$ cat config.mk
export PLATFORM = asap7
export DESIGN_NAME = run_control
export DESIGN_NICKNAME = d
export VERILOG_FILES = /design/src/rtl/nic8_ctrl_pkg.sv /design/src/rtl/bp_match.sv /design/src/rtl/run_control.sv
export SDC_FILE = /design/constraint.sdc
export NUM_CORES = 1
export LEC_CHECK = 0
export CORE_AREA = 0.8 0.8 7.8 8
export CORNER = BC
export DETAILED_ROUTE_END_ITERATION = 7
export DIE_AREA = 0 0 8.6 8.8
export DONT_BUFFER_PORTS = 1
export PLACE_DENSITY = 0.72
export SETUP_SLACK_MARGIN = 40.0
export SLEW_MARGIN = 15
export SYNTH_ARGS = -nofsm -noshare
export SYNTH_HDL_FRONTEND = slang
export SYNTH_SLANG_ARGS = --single-unit
$ cat constraint.sdc
# times in ps, capacitances in fF
create_clock -name clk -period 330 [get_ports clk]
set_clock_uncertainty 5 [all_clocks]
set_input_delay 16.5 -clock clk [delete_from_list [all_inputs] [get_ports clk]]
set_output_delay 16.5 -clock clk [all_outputs]
set_load 5 [all_outputs]
$ cat src/rtl/nic8_ctrl_pkg.sv
// Shared encodings and default widths for the nic8 run/halt sequencer.
package nic8_ctrl_pkg;

  localparam int NIC8_AW = 8;
  localparam int NIC8_SW = 8;
  localparam int NIC8_CW = 16;

  typedef enum logic [1:0] {
    ST_HALT = 2'd0,
    ST_RUN  = 2'd1,
    ST_STEP = 2'd2,
    ST_BRK  = 2'd3
  } run_state_e;

endpackage

$ cat src/rtl/bp_match.sv
// Address comparator for a breakpoint (or watchpoint); skip masks one match.
module bp_match #(
  parameter int AW = 8
) (
  input  logic [AW-1:0] addr,
  input  logic [AW-1:0] bp_addr,
  input  logic          bp_en,
  input  logic          skip,
  output logic          bp_fire
);

  assign bp_fire = bp_en && (addr == bp_addr) && !skip;

endmodule

$ cat src/rtl/run_control.sv
// Run/halt/single-step sequencer producing the nic8 datapath clock enable.
module run_control
  import nic8_ctrl_pkg::*;
#(
  parameter int AW = NIC8_AW,
  parameter int SW = NIC8_SW,
  parameter int CW = NIC8_CW
) (
  input  logic          clk,
  input  logic          reset_n,
  input  logic          run_cmd,
  input  logic          halt_cmd,
  input  logic          step_cmd,
  input  logic [SW-1:0] step_n,
  input  logic          bp_en,
  input  logic [AW-1:0] bp_addr,
  input  logic          clr_count,
  input  logic [AW-1:0] pc,
  output logic          cpu_en,
  output logic [1:0]    state,
  output logic          halted,
  output logic          bp_hit,
  output logic [CW-1:0] cycles
);

  run_state_e    state_q, state_d;
  logic [SW-1:0] step_rem_q, step_rem_d;
  logic          skip_q, skip_d;
  logic          bp_hit_q, bp_hit_d;
  logic [CW-1:0] cycles_q, cycles_d;
  logic          bp_fire;
  logic [SW-1:0] step_load;

  bp_match #(.AW(AW)) u_bp_match (
    .addr    (pc),
    .bp_addr (bp_addr),
    .bp_en   (bp_en),
    .skip    (skip_q),
    .bp_fire (bp_fire)
  );

  assign cpu_en    = ((state_q == ST_RUN) || (state_q == ST_STEP)) && !bp_fire;
  assign step_load = (step_n == '0) ? SW'(1) : step_n;

  always_comb begin
    state_d    = state_q;
    step_rem_d = step_rem_q;
    skip_d     = skip_q;
    bp_hit_d   = bp_hit_q;
    cycles_d   = cycles_q;

    // skip only shields the first executed instruction after a resume
    if (cpu_en) begin
      skip_d   = 1'b0;
      cycles_d = cycles_q + CW'(1);
    end
    if (clr_count) cycles_d = '0;

    unique case (state_q)
      ST_HALT, ST_BRK: begin
        if (halt_cmd) begin
          state_d = ST_HALT;
        end else if (step_cmd) begin
          state_d    = ST_STEP;
          step_rem_d = step_load;
          skip_d     = 1'b1;
          bp_hit_d   = 1'b0;
        end else if (run_cmd) begin
          state_d  = ST_RUN;
          skip_d   = 1'b1;
          bp_hit_d = 1'b0;
        end
      end
      ST_RUN: begin
        if (halt_cmd) begin
          state_d = ST_HALT;
        end else if (bp_fire) begin
          state_d  = ST_BRK;
          bp_hit_d = 1'b1;
        end else if (step_cmd) begin
          state_d    = ST_STEP;
          step_rem_d = step_load;
        end
      end
      ST_STEP: begin
        if (halt_cmd) begin
          state_d    = ST_HALT;
          step_rem_d = '0;
        end else if (bp_fire) begin
          state_d  = ST_BRK;
          bp_hit_d = 1'b1;
        end else if (step_cmd) begin
          step_rem_d = step_load;
        end else if (run_cmd) begin
          state_d = ST_RUN;
        end else if (cpu_en) begin
          step_rem_d = step_rem_q - SW'(1);
          if (step_rem_q == SW'(1)) state_d = ST_HALT;
        end
      end
      default: state_d = ST_HALT;
    endcase
  end

  always_ff @(posedge clk) begin
    if (!reset_n) begin
      state_q    <= ST_HALT;
      step_rem_q <= '0;
      skip_q     <= 1'b0;
      bp_hit_q   <= 1'b0;
      cycles_q   <= '0;
    end else begin
      state_q    <= state_d;
      step_rem_q <= step_rem_d;
      skip_q     <= skip_d;
      bp_hit_q   <= bp_hit_d;
      cycles_q   <= cycles_d;
    end
  end

  assign state  = state_q;
  assign halted = (state_q == ST_HALT) || (state_q == ST_BRK);
  assign bp_hit = bp_hit_q;
  assign cycles = cycles_q;

endmodule

* Word-level counts from Yosys, hierarchy flattened *
Cells that the tools add are included.

word-level totals
  register bits after elaboration = 28
  output and inout port bits = 21
  word-level logic and storage cells = 77

cells by class
  $add $sub $neg = 2
  eq/ne operators = 19
  mux-type cells = 35
  bitwise gates (word level) = 1
  reductions and logical operators = 15

operators with widths
  kind                                                    count
  two-way mux 8 bit                                       10
  two-way mux 2 bit                                       12
  case mux 8 bit (3 select lines)                         1
  inequality test 4 bit (second input constant)           5
  adder 16 x 1 -> 16 bit (second input constant)          1
  two-way mux 1 bit                                       10
  == test 8 x 1 -> 1 bit (second input constant)          1
  == test 8 bit                                           1
  zero test 8 bit                                         1
  inequality test 2 bit (second input constant)           4
  subtractor 8 x 1 -> 8 bit (second input constant)       1
  inequality test 3 bit (second input constant)           2
  case mux 2 bit (3 select lines)                         1
  AND reduction 6 bit                                     1
  OR reduction 2 bit                                      3
  inequality test 5 x 4 -> 1 bit (second input constant)  1
  inequality test 5 bit (second input constant)           1
  AND reduction 5 bit                                     1
  == test 2 bit (second input constant)                   2
  AND reduction 4 bit                                     1
  logical AND 1 bit                                       3
  == test 2 x 1 -> 1 bit (second input constant)          1
  zero test 1 bit                                         2
  zero test 2 bit                                         1
  other kinds (4)                                         5

* Logic depth before layout (Yosys ltp) *
Gate-level depths: netlist (run 1).

  word-level depth = 11
  gate-level depth with buffers = 8
  mapped depth without buffers = 7

* Hierarchy *
A second synthesis (run 1) with hierarchy kept.

second synthesis, totals
  cell total of the unflattened synthesis = 218
  area total of the unflattened synthesis = 26.623 µm²

by module, submodules not included
  module       instances  cells an instance  area each (µm²)  sequential area each (µm²)
  run_control  1          206                24.757           8.165
  bp_match     1          12                 1.866            0.000

* Worst setup path after synthesis (run 1) *
Ideal clock, no wire load.

  kind = register to register
  start = register cycles_q[0], in the netlist cycles[0]
  end = register cycles_q[15], in the netlist cycles[15]
  setup time = 15.2 ps
  arrival time = 213.5 ps
  setup slack = 96.3 ps
  cell stages (with the launch flop) = 7
  period minus slack after synthesis = 233.7 ps
  cell sequence = DFFHQNx1 > OR5x1 > OR4x2 > OR5x1 > AO31x2 > OAI21x1 > AND3x2

on the way
  longest elaborated chain between the ends = 1

ends and longest elaborated chain
  what                      RTL line            RTL
  start: declaration        run_control.sv:30   logic [CW-1:0] cycles_q, cycles_d;
  start signal: assignment  run_control.sv:117  cycles_q <= cycles_d;
  adder 16 x 1 -> 16 bit    run_control.sv:55   cycles_d = cycles_q + CW'(1);

No other way between the ends.
A chain may end at the register's enable or synchronous reset.

* Final worst setup path (run 1) *
Same ends and word-level chain as after synthesis.

==> impl_metrics.json, run 1 <==
{
  "cts_tree": "done",
  "remaining_drc_errors": 0,
  "crit_chain": "OR5x1 > OR4x2 > OR5x1 > AO31x2 > OAI21x1 > AND3x2",
  "sw_frac_of_total_pct": 32.0,
  "worstHoldPathType": "in -> reg",
  "finalSetupViolations": 0,
  "drtPass1Iterations": 3,
  "die_height_um": 8.80,
  "synthCells": 217,
  "synth_nets": 248,
  "clk_latency_ps": 38,
  "rsz0062_at_grt": "false",
  "final.setup.tns_ps": 0,
  "critPathMaxFanout": 6,
  "period_minus_slack_ps": 247,
  "grt_pass1_wl_um": 842,
  "cp-end-kind": "flop",
  "p_per_area_mw_per_mm2": 10100,
  "path_clk_slew_ps": 35,
  "arrival_ps": 271,
  "async_reset_ff_share_pct": 0,
  "numCtsBuffers": 3,
  "io_pins": 52,
  "crit_buf_inv": 0,
  "finalWirelength_um": 511,
  "start_util_pct": 53.4,
  "nets": 259,
  "pwr-share-seq_pct": 50.4,
  "fin_area_um2": 28.3,
  "synth-seq-cells": 28,
  "gp_congestion": 0.552,
  "worst_pin_slew_ps": 62.1,
  "holdWs_ps": 0.600,
  "cts_resized": 0,
  "diodes": 0,
  "yosys_warnings": 1,
  "fin_ws_ps": 83.3,
  "row_count": 26,
  "comb_power_share_pct": 32.1,
  "avgSynthCellArea_um2": 0.120,
  "dp_hpwl_um": 383,
  "power_switching_uw": 91.3,
  "startpoint_type": "flop",
  "drive_gt1_share_pct": 34.1,
  "ir_drop_v": 0.00237,
  "drtIter0Drc": 61,
  "crit_path_max_incr_delay_ps": 53,
  "synth.distinct_cells": 33,
  "fmax_ghz": 4.05,
  "yosysSeqAreaShare_pct": 31.3,
  "synthFlopType": "DFFHQNx1",
  "ctsHoldBuffers": 12,
  "clockPowerShare_pct": 17.5,
  "cts_buffer_depth": 2,
  "slew_headroom_pct": 80.6,
  "syn-cell-area_um2": 26.1,
  "grt.total_usage_pct": 8.45,
  "finalPower_uw": 285,
  "cp.required_ps": 354,
  "status": "complete, no violations",
  "period_share_pct": 74.8,
  "grt_max_degree": 20,
  "path_common_cell": "OR5x1",
  "wire_per_inst_um": 1.84,
  "dpl_worst_slack_ps": 88.4,
  "postCtsSetupBuffers": 0,
  "dieArea_um2": 75.7,
  "ant_nets": 0,
  "io_buffer_count": 0,
  "clock_sink_count": 28,
  "p_int_uw": 194,
  "drv_slew": 0,
  "path_class": "reg -> reg",
  "hold_violations": 0,
  "cpMaxStageDelayCell": "DFFHQNx1",
  "fillerInstances": 274,
  "area_growth_pct": 8.37,
  "p_leak_nw": 17.2,
  "cap_viol_max_count": 0,
  "coreArea_um2": 48.9,
  "critical-path-top-delay-family": "simple AND/OR/NAND/NOR gates",
  "grt_overflow": 0,
  "cts_htree_levels": 1,
  "dieWidth_um": 8.60,
  "first_global_vias": 1958,
  "dpl-instance-area_um2": 27.2,
  "cts-root-buf": "BUFx2",
  "vias_per_cell": 7.36,
  "num_vias": 2047
}
==> cells by family after synthesis <==
kind of cell	share of synthesized area (%)
simple gates	22.2
compound gates	31.3
buf+inv	9.10
flops	31.3
xor+xnor	6.20
==> registers in the layout, summed over array words and instances, names as in the netlist <==
register,count
step_rem_q,8
cycles,16
skip_q,1
bp_hit,1
state,2
==> final timing paths <==
| kind | from | endpoint | slack (ps) | cells after the start |
|---|---|---|---|---|
| setup / recovery | cycles[0] | cycles[15] | 83 | 6 |
| hold / removal | step_n[3] | step_rem_q[3] | 0.6 | 2 |
| setup reg to reg | cycles[0] | cycles[15] | 83 | 6 |
| hold reg to reg | cycles[15] | cycles[15] | 45 | 2 |
==> per-stage QoR <==
step,utilization (%),cells
5_1_grt,57.9,278
6_report,57.9,278
2_1_floorplan,-,217
4_1_cts,57.9,278
3_3_place_gp,55.6,263
3_5_place_dp,55.6,263
==> area by class of cell <==
cell class                 count  area [µm²]  share of cell area (%)
timing repair buffer          13       0.962                    3.40
sequential                    28        8.16                    28.9
tap                           52        1.52                    5.36
inverter                      42        1.87                    6.59
clock buffer                   3       0.219                   0.773
multi-input combinational    140        15.6                    55.0
==> synth_stat cells (all sizes together), types with 2 or more instances <==
| cell type | n | area (µm²) |
|---|---|---|
| OR3 | 11 | 1.09 |
| DFFHQN | 28 | 8.16 |
| OA21 | 7 | 0.714 |
| AND2 | 8 | 0.700 |
| AO32 | 3 | 0.350 |
| XNOR2 | 9 | 1.46 |
| OR4 | 5 | 0.525 |
| OA211 | 19 | 2.22 |
| AO22 | 4 | 0.525 |
| OAI21 | 11 | 1.28 |
| NAND2 | 5 | 0.437 |
| AOI22 | 3 | 0.437 |
| AO21 | 12 | 1.05 |
| INV | 42 | 1.87 |
| BUF | 7 | 0.510 |
| AND3 | 13 | 1.15 |
| OR2 | 6 | 0.554 |
| AO221 | 5 | 0.729 |
| OR5 | 2 | 0.233 |
| NOR2 | 3 | 0.262 |
| OA22 | 2 | 0.292 |
| AND4 | 8 | 0.831 |
==> power groups by stage <==
| stage | combinational [mW] | clock [mW] | sequential (mW) |
|---|---|---|---|
| floorplan | 0.0840 | 0 | 0.147 |
| global placement | 0.0857 | 0 | 0.148 |
| detailed placement | 0.0869 | 0 | 0.148 |
| CTS | 0.0911 | 0.0506 | 0.143 |
| global route | 0.0955 | 0.0535 | 0.144 |
| finish | 0.0916 | 0.0499 | 0.144 |
==> worst register-to-register path, delay by kind of cell, from the launching register on <==
family | cells | stage delay [ps]
flip-flops | 1 | 52
AND/OR/NAND/NOR | 4 | 144
AO/OA/AOI/OAI | 2 | 36
==> layer usage <==
| metal | up-vias | wire length (µm) | share of wire [%] | track usage [%] |
|---|---|---|---|---|
| M6 | 0 | 0 | 0 | 0 |
| M4 | 33 | 66 | 13 | 3.76 |
| M2 | 1062 | 176 | 34 | 17.0 |
| M5 | 0 | 28 | 5.5 | 3.09 |
| M3 | 162 | 240 | 47 | 17.2 |
| M7 | - | 0 | 0 | 0 |
| M1 | 790 | - | - | - |
==> placed cells by master, fill, tap and decap left out, types with 2 or more instances in the layout <==
cell      Yosys  final
OAI21x1      11     11
OR2x2         5      5
XNOR2x2       8      8
NOR2x1        3      3
OA211x2      19     19
OR5x1         2      2
AO32x1        3      3
OR4x1         4      4
AND4x1        7      7
AND3x1       12     12
INVx1        40     40
AO21x1       12     12
OR3x4         3      3
DFFHQNx1     28     28
OA22x2        2      2
AND2x2        8      8
AO22x1        4      4
OR3x1         8      8
INVx2         2      2
AOI22x1       3      3
BUFx2         7     15
NAND2x1       5      5
AO221x1       5      5
OA21x2        7      7
Power figures use the tool's default switching activity.
==> inputs of run 2 (changes only) <==
==> constraint.sdc (replaced) <==
# times in ps, capacitances in fF
create_clock -name clk -period 250 [get_ports clk]
set_clock_uncertainty 5 [all_clocks]
set_input_delay 12.5 -clock clk [delete_from_list [all_inputs] [get_ports clk]]
set_output_delay 12.5 -clock clk [all_outputs]
set_load 5 [all_outputs]
==> run 2 against run 1 <==
Compared with the run above:
- sequential cell count did not move
- register-to-register slack got worse by 60 ps
- non-clock buffer count rose by 26
- clock power rose by 50%
- first-iteration DRC count shrank 6.6%
- power increased by 44%
- sequential power up 31%
- via count increased by 2.1%
- combinational power increased by 62%
- critical path depth stayed put
- utilization is 5.4 points higher
- largest cell class unchanged
==> impl_metrics.json, run 2 (synthesis results as in run 1) <==
{
  "status": "complete, no violations",
  "crit_chain": "OR5x1 > OR4x2 > OR5x1 > AO31x2 > OAI21x1 > AND3x2",
  "drv_slew": 0,
  "post-route-util_pct": 63.2,
  "path_class": "reg -> reg",
  "area_growth_pct": 18.4,
  "drt-m2-wl_um": 193,
  "cap_viol_max_count": 0,
  "dr_wl_m3_um": 266,
  "final_cell_mix": "36 x INVx1, 26 x DFFHQNx1, 21 x BUFx2, 19 x OA211x2, 18 x BUFx3",
  "vias_per_cell": 6.85,
  "path_clk_slew_ps": 38,
  "critical-path-top-delay-family": "simple AND/OR/NAND/NOR gates",
  "p_leak_nw": 20.7,
  "finalSetupViolations": 0,
  "wl_m4_um": 52,
  "cts_tree": "done",
  "critPathMaxFanout": 6,
  "remaining_drc_errors": 0,
  "grt_pass1_wl_um": 856,
  "grt.total_usage_pct": 8.53,
  "final.setup.tns_ps": 0,
  "crit_path_max_incr_delay_ps": 44,
  "path_common_cell": "OR5x1",
  "drive_gt1_share_pct": 44.7,
  "numCtsBuffers": 3,
  "period_minus_slack_ps": 226,
  "finalWirelength_um": 538,
  "worst_pin_slew_ps": 46.5,
  "dieWidth_um": 8.60,
  "grt_max_degree": 17,
  "p_per_area_mw_per_mm2": 13300,
  "slew_headroom_pct": 85.5,
  "dpl-instance-area_um2": 27.7,
  "drtIter0Drc": 57,
  "worstHoldPathType": "in -> reg",
  "cpMaxStageDelayCell": "DFFHQNx1",
  "cp.required_ps": 276,
  "io_pins": 52,
  "io_buffer_count": 0,
  "die_height_um": 8.80,
  "ir_drop_v": 0.00331,
  "cts_htree_levels": 1,
  "gp_congestion": 0.532,
  "clk_latency_ps": 39,
  "fin_area_um2": 30.9,
  "final_common_cell": "INVx1",
  "arrival_ps": 252,
  "start_util_pct": 53.4,
  "cts_buffer_depth": 2,
  "crit_buf_inv": 0,
  "num_vias": 2089,
  "dieArea_um2": 75.7,
  "ant_nets": 0,
  "top_layer_used": "M5",
  "wire_per_inst_um": 1.76,
  "cts-root-buf": "BUFx2",
  "clock_sink_count": 28,
  "nets": 285,
  "coreArea_um2": 48.9,
  "cp-end-kind": "flop",
  "drtPass1Iterations": 3,
  "diodes": 0,
  "first_global_vias": 2041,
  "largest_reg_flops": 16,
  "dp_hpwl_um": 396,
  "row_count": 26,
  "fmax_ghz": 4.42,
  "grt_overflow": 0,
  "startpoint_type": "flop",
  "period_share_pct": 90.6,
  "rsz0062_at_grt": "true",
  "hold_violations": 0
}
==> run 2: what timing repair did <==
item                       4_1_cts  5_1_grt
pin swaps                        4        4
setup endpoints to repair       21       21
cloned                           0        0
hold buffers                    18        0
setup buffers                    6        9
hold endpoints to repair        19        0
gates resized for setup          2        9
==> run 2: area by class of cell <==
type | instances | area [µm²]
clock inverters | 1 | 0.0729
inverters | 42 | 1.97
flip-flops and latches | 28 | 8.19
fillers | 280 | 18.0
multi-input cells | 140 | 15.7
clock buffers | 3 | 0.219
well taps | 52 | 1.52
repair buffers | 39 | 3.30
==> run 2: worst paths after layout <==
kind	cells after the start	slack [ps]	endpoint	from
worst min-delay path	4	1	step_rem_q[0]	step_n[0]
worst max register to register	6	24	cycles[15]	cycles[1]
worst max-delay path	6	24	cycles[15]	cycles[1]
worst min register to register	2	45	cycles[15]	cycles[15]
==> run 2: metrics by stage <==
| stage | hold WS [ps] | worst slack [ps] | power (mW) | instances |
|---|---|---|---|---|
| after global routing | 0.264 | 18.0 | 0.421 | 305 |
| after CTS | 1.46 | 22.8 | 0.393 | 296 |
| after global placement | 9.87 | 20.6 | 0.312 | 268 |
| final | 1.22 | 23.5 | 0.412 | 305 |
| after detailed placement | 9.94 | 16.4 | 0.314 | 268 |
| after floorplan | 25.4 | 22.1 | 0.308 | 217 |
==> run 2: power breakdown <==
part           internal (mW)  switching (mW)  total [mW]
Sequential             0.180         0.00806       0.188
Combinational         0.0789          0.0696       0.148
Clock                 0.0191          0.0559      0.0750
Total                  0.278           0.134       0.412
==> run 2: worst min-delay path, delay by kind of cell <==
family / cells / cell delay [ps]
buffers and inverters: 1 / 4
AND/OR/NAND/NOR: 1 / 5
AO/OA/AOI/OAI: 2 / 38
==> run 2: layer usage <==
metal  vias to the layer above  global-route usage [%]
M7                           -                       0
M3                         145                    18.5
M1                         843                       -
M5                           0                    2.87
M4                          32                    2.20
M6                           0                       0
M2                        1069                    17.5
==> inputs of run 3 (changes only) <==
--- a/config.mk
+++ b/config.mk
@@ -5,6 +5,7 @@
 export SDC_FILE = /design/constraint.sdc
 export NUM_CORES = 1
 export LEC_CHECK = 0
+export ABC_CLOCK_PERIOD_IN_PS = 250
 export CORE_AREA = 0.8 0.8 7.8 8
 export CORNER = BC
 export DETAILED_ROUTE_END_ITERATION = 7
==> constraint.sdc (replaced) <==
# times in ps, capacitances in fF
create_clock -name clk -period 250 [get_ports clk]
set_clock_uncertainty 5 [all_clocks]
set_input_delay 12.5 -clock clk [delete_from_list [all_inputs] [get_ports clk]]
set_output_delay 12.5 -clock clk [all_outputs]
set_load 10 [all_outputs]
==> run 3 against run 2 <==
Compared with the run above:
- critical path depth is the same
- utilization shrank 0.24 points
- design area shrank 0.38%
- via count grew 2.2%
==> impl_metrics.json, run 3 (synthesis results as in run 1) <==
{
  "multi_input_comb_area_um2": 15.6,
  "cts_buffer_depth": 2,
  "crit_path_max_incr_delay_ps": 43,
  "drtPass1Iterations": 3,
  "cap_viol_max_count": 0,
  "cp.required_ps": 275,
  "coreArea_um2": 48.9,
  "dp_cells": 269,
  "regArea_um2": 8.19,
  "drv_slew": 0,
  "final.setup.tns_ps": 0,
  "critPathMaxFanout": 6,
  "numCtsBuffers": 3,
  "clock_sink_count": 28,
  "grt_max_degree": 17,
  "first_global_vias": 2036,
  "finalWirelength_um": 528,
  "status": "complete, no violations",
  "cts_htree_levels": 1,
  "fillerInstances": 278,
  "dieWidth_um": 8.60,
  "hold_violations": 0,
  "row_count": 26,
  "start_util_pct": 53.4,
  "io_buffer_count": 0,
  "cp-end-kind": "flop",
  "rsz0062_at_grt": "true",
  "cts-root-buf": "BUFx2",
  "fmax_ghz": 4.60,
  "wire_per_inst_um": 1.75,
  "diodes": 0,
  "grt_overflow": 0,
  "final_cells": 301,
  "die_height_um": 8.80,
  "ir_drop_v": 0.00328,
  "cts_tree": "done",
  "period_minus_slack_ps": 217,
  "p_per_area_mw_per_mm2": 13700,
  "path_class": "reg -> reg",
  "grt_pass1_wl_um": 837,
  "drive_gt1_share_pct": 43.8,
  "io_pins": 52,
  "period_share_pct": 87.0,
  "finalSetupViolations": 0,
  "crit_chain": "OR5x1 > OR4x2 > OR5x1 > AO31x2 > OAI21x1 > AND3x2",
  "worstHoldPathType": "in -> reg",
  "arrival_ps": 242,
  "num_vias": 2136,
  "vias_per_cell": 7.10,
  "ant_nets": 0,
  "area_growth_pct": 18.0,
  "drtIter0Drc": 28,
  "p_leak_nw": 20.5,
  "final_cell_mix": "37 x INVx1, 26 x DFFHQNx1, 20 x BUFx2, 19 x OA211x2, 15 x BUFx3",
  "wl_m4_um": 49,
  "cpMaxStageDelayCell": "DFFHQNx1",
  "path_clk_slew_ps": 34,
  "dp_hpwl_um": 390,
  "slew_headroom_pct": 76.2,
  "remaining_drc_errors": 0,
  "startpoint_type": "flop",
  "worst_pin_slew_ps": 76.3,
  "clk_latency_ps": 38,
  "largest_reg_flops": 16,
  "path_common_cell": "OR5x1",
  "gp_congestion": 0.549,
  "nets": 281,
  "grt.total_usage_pct": 8.31,
  "dr_wl_m3_um": 265,
  "dieArea_um2": 75.7,
  "drt-m2-wl_um": 185,
  "final_common_cell": "INVx1"
}
[run 3: cell type report]
class,count,share of cell area (%)
clock buffers,4,0.947
inverters,42,6.58
multi-input cells,140,50.7
flip-flops and latches,28,26.6
well taps,52,4.92
repair buffers,35,10.2
[run 3: worst paths after layout]
path                   start             to  slack (ps)  depth (start not counted)
hold reg to reg   cycles[15]     cycles[15]          44                          2
setup / recovery   cycles[4]     cycles[15]          33                          6
hold / removal       reset_n  step_rem_q[6]           2                          2
setup reg to reg   cycles[4]     cycles[15]          33                          6
[run 3: routing by layer]
metal | vias to the layer above | share of wire, % | global-route usage (%)
M1 | 835 | - | -
M2 | 1126 | 35 | 16.7
M3 | 144 | 50 | 18.2
M4 | 31 | 9.3 | 2.36
M5 | 0 | 5.1 | 2.75
M6 | 0 | 0 | 0
M7 | - | 0 | 0
[run 3: worst max-delay path, delay by kind of cell, from the launching register on]
kind            cells  cell delay, ps
compound gates      2              34
flops               1              43
simple gates        4             126
[run 3: through the flow]
stage	power, mW	utilization (%)	worst slack (ps)	cell area (µm²)	hold slack [ps]
2_1_floorplan	0.318	-	22.1	26.3	25.4
6_report	0.421	63.0	32.6	30.8	2.17
5_1_grt	0.432	63.0	29.7	30.8	0.398
3_5_place_dp	0.328	57.2	16.5	27.9	9.77
4_1_cts	0.406	61.2	33.5	29.9	0.215
3_3_place_gp	0.326	57.2	20.0	27.9	9.83
[run 3: where the power goes]
part | leakage [nW] | internal, mW | switching [mW] | total (mW)
Combinational | 15.6 | 0.0831 | 0.0782 | 0.161
Clock | 0.174 | 0.0216 | 0.0501 | 0.0717
Sequential | 4.67 | 0.180 | 0.00818 | 0.188
[run 3: what timing repair did]
action / 4_1_cts / 5_1_grt
gates resized for setup: 1 / 11
hold endpoints to repair: 19 / 0
hold buffers: 16 / 0
setup buffers: 6 / 6
pin swaps: 3 / 2
endpoints found under the setup margin: 14 / 19
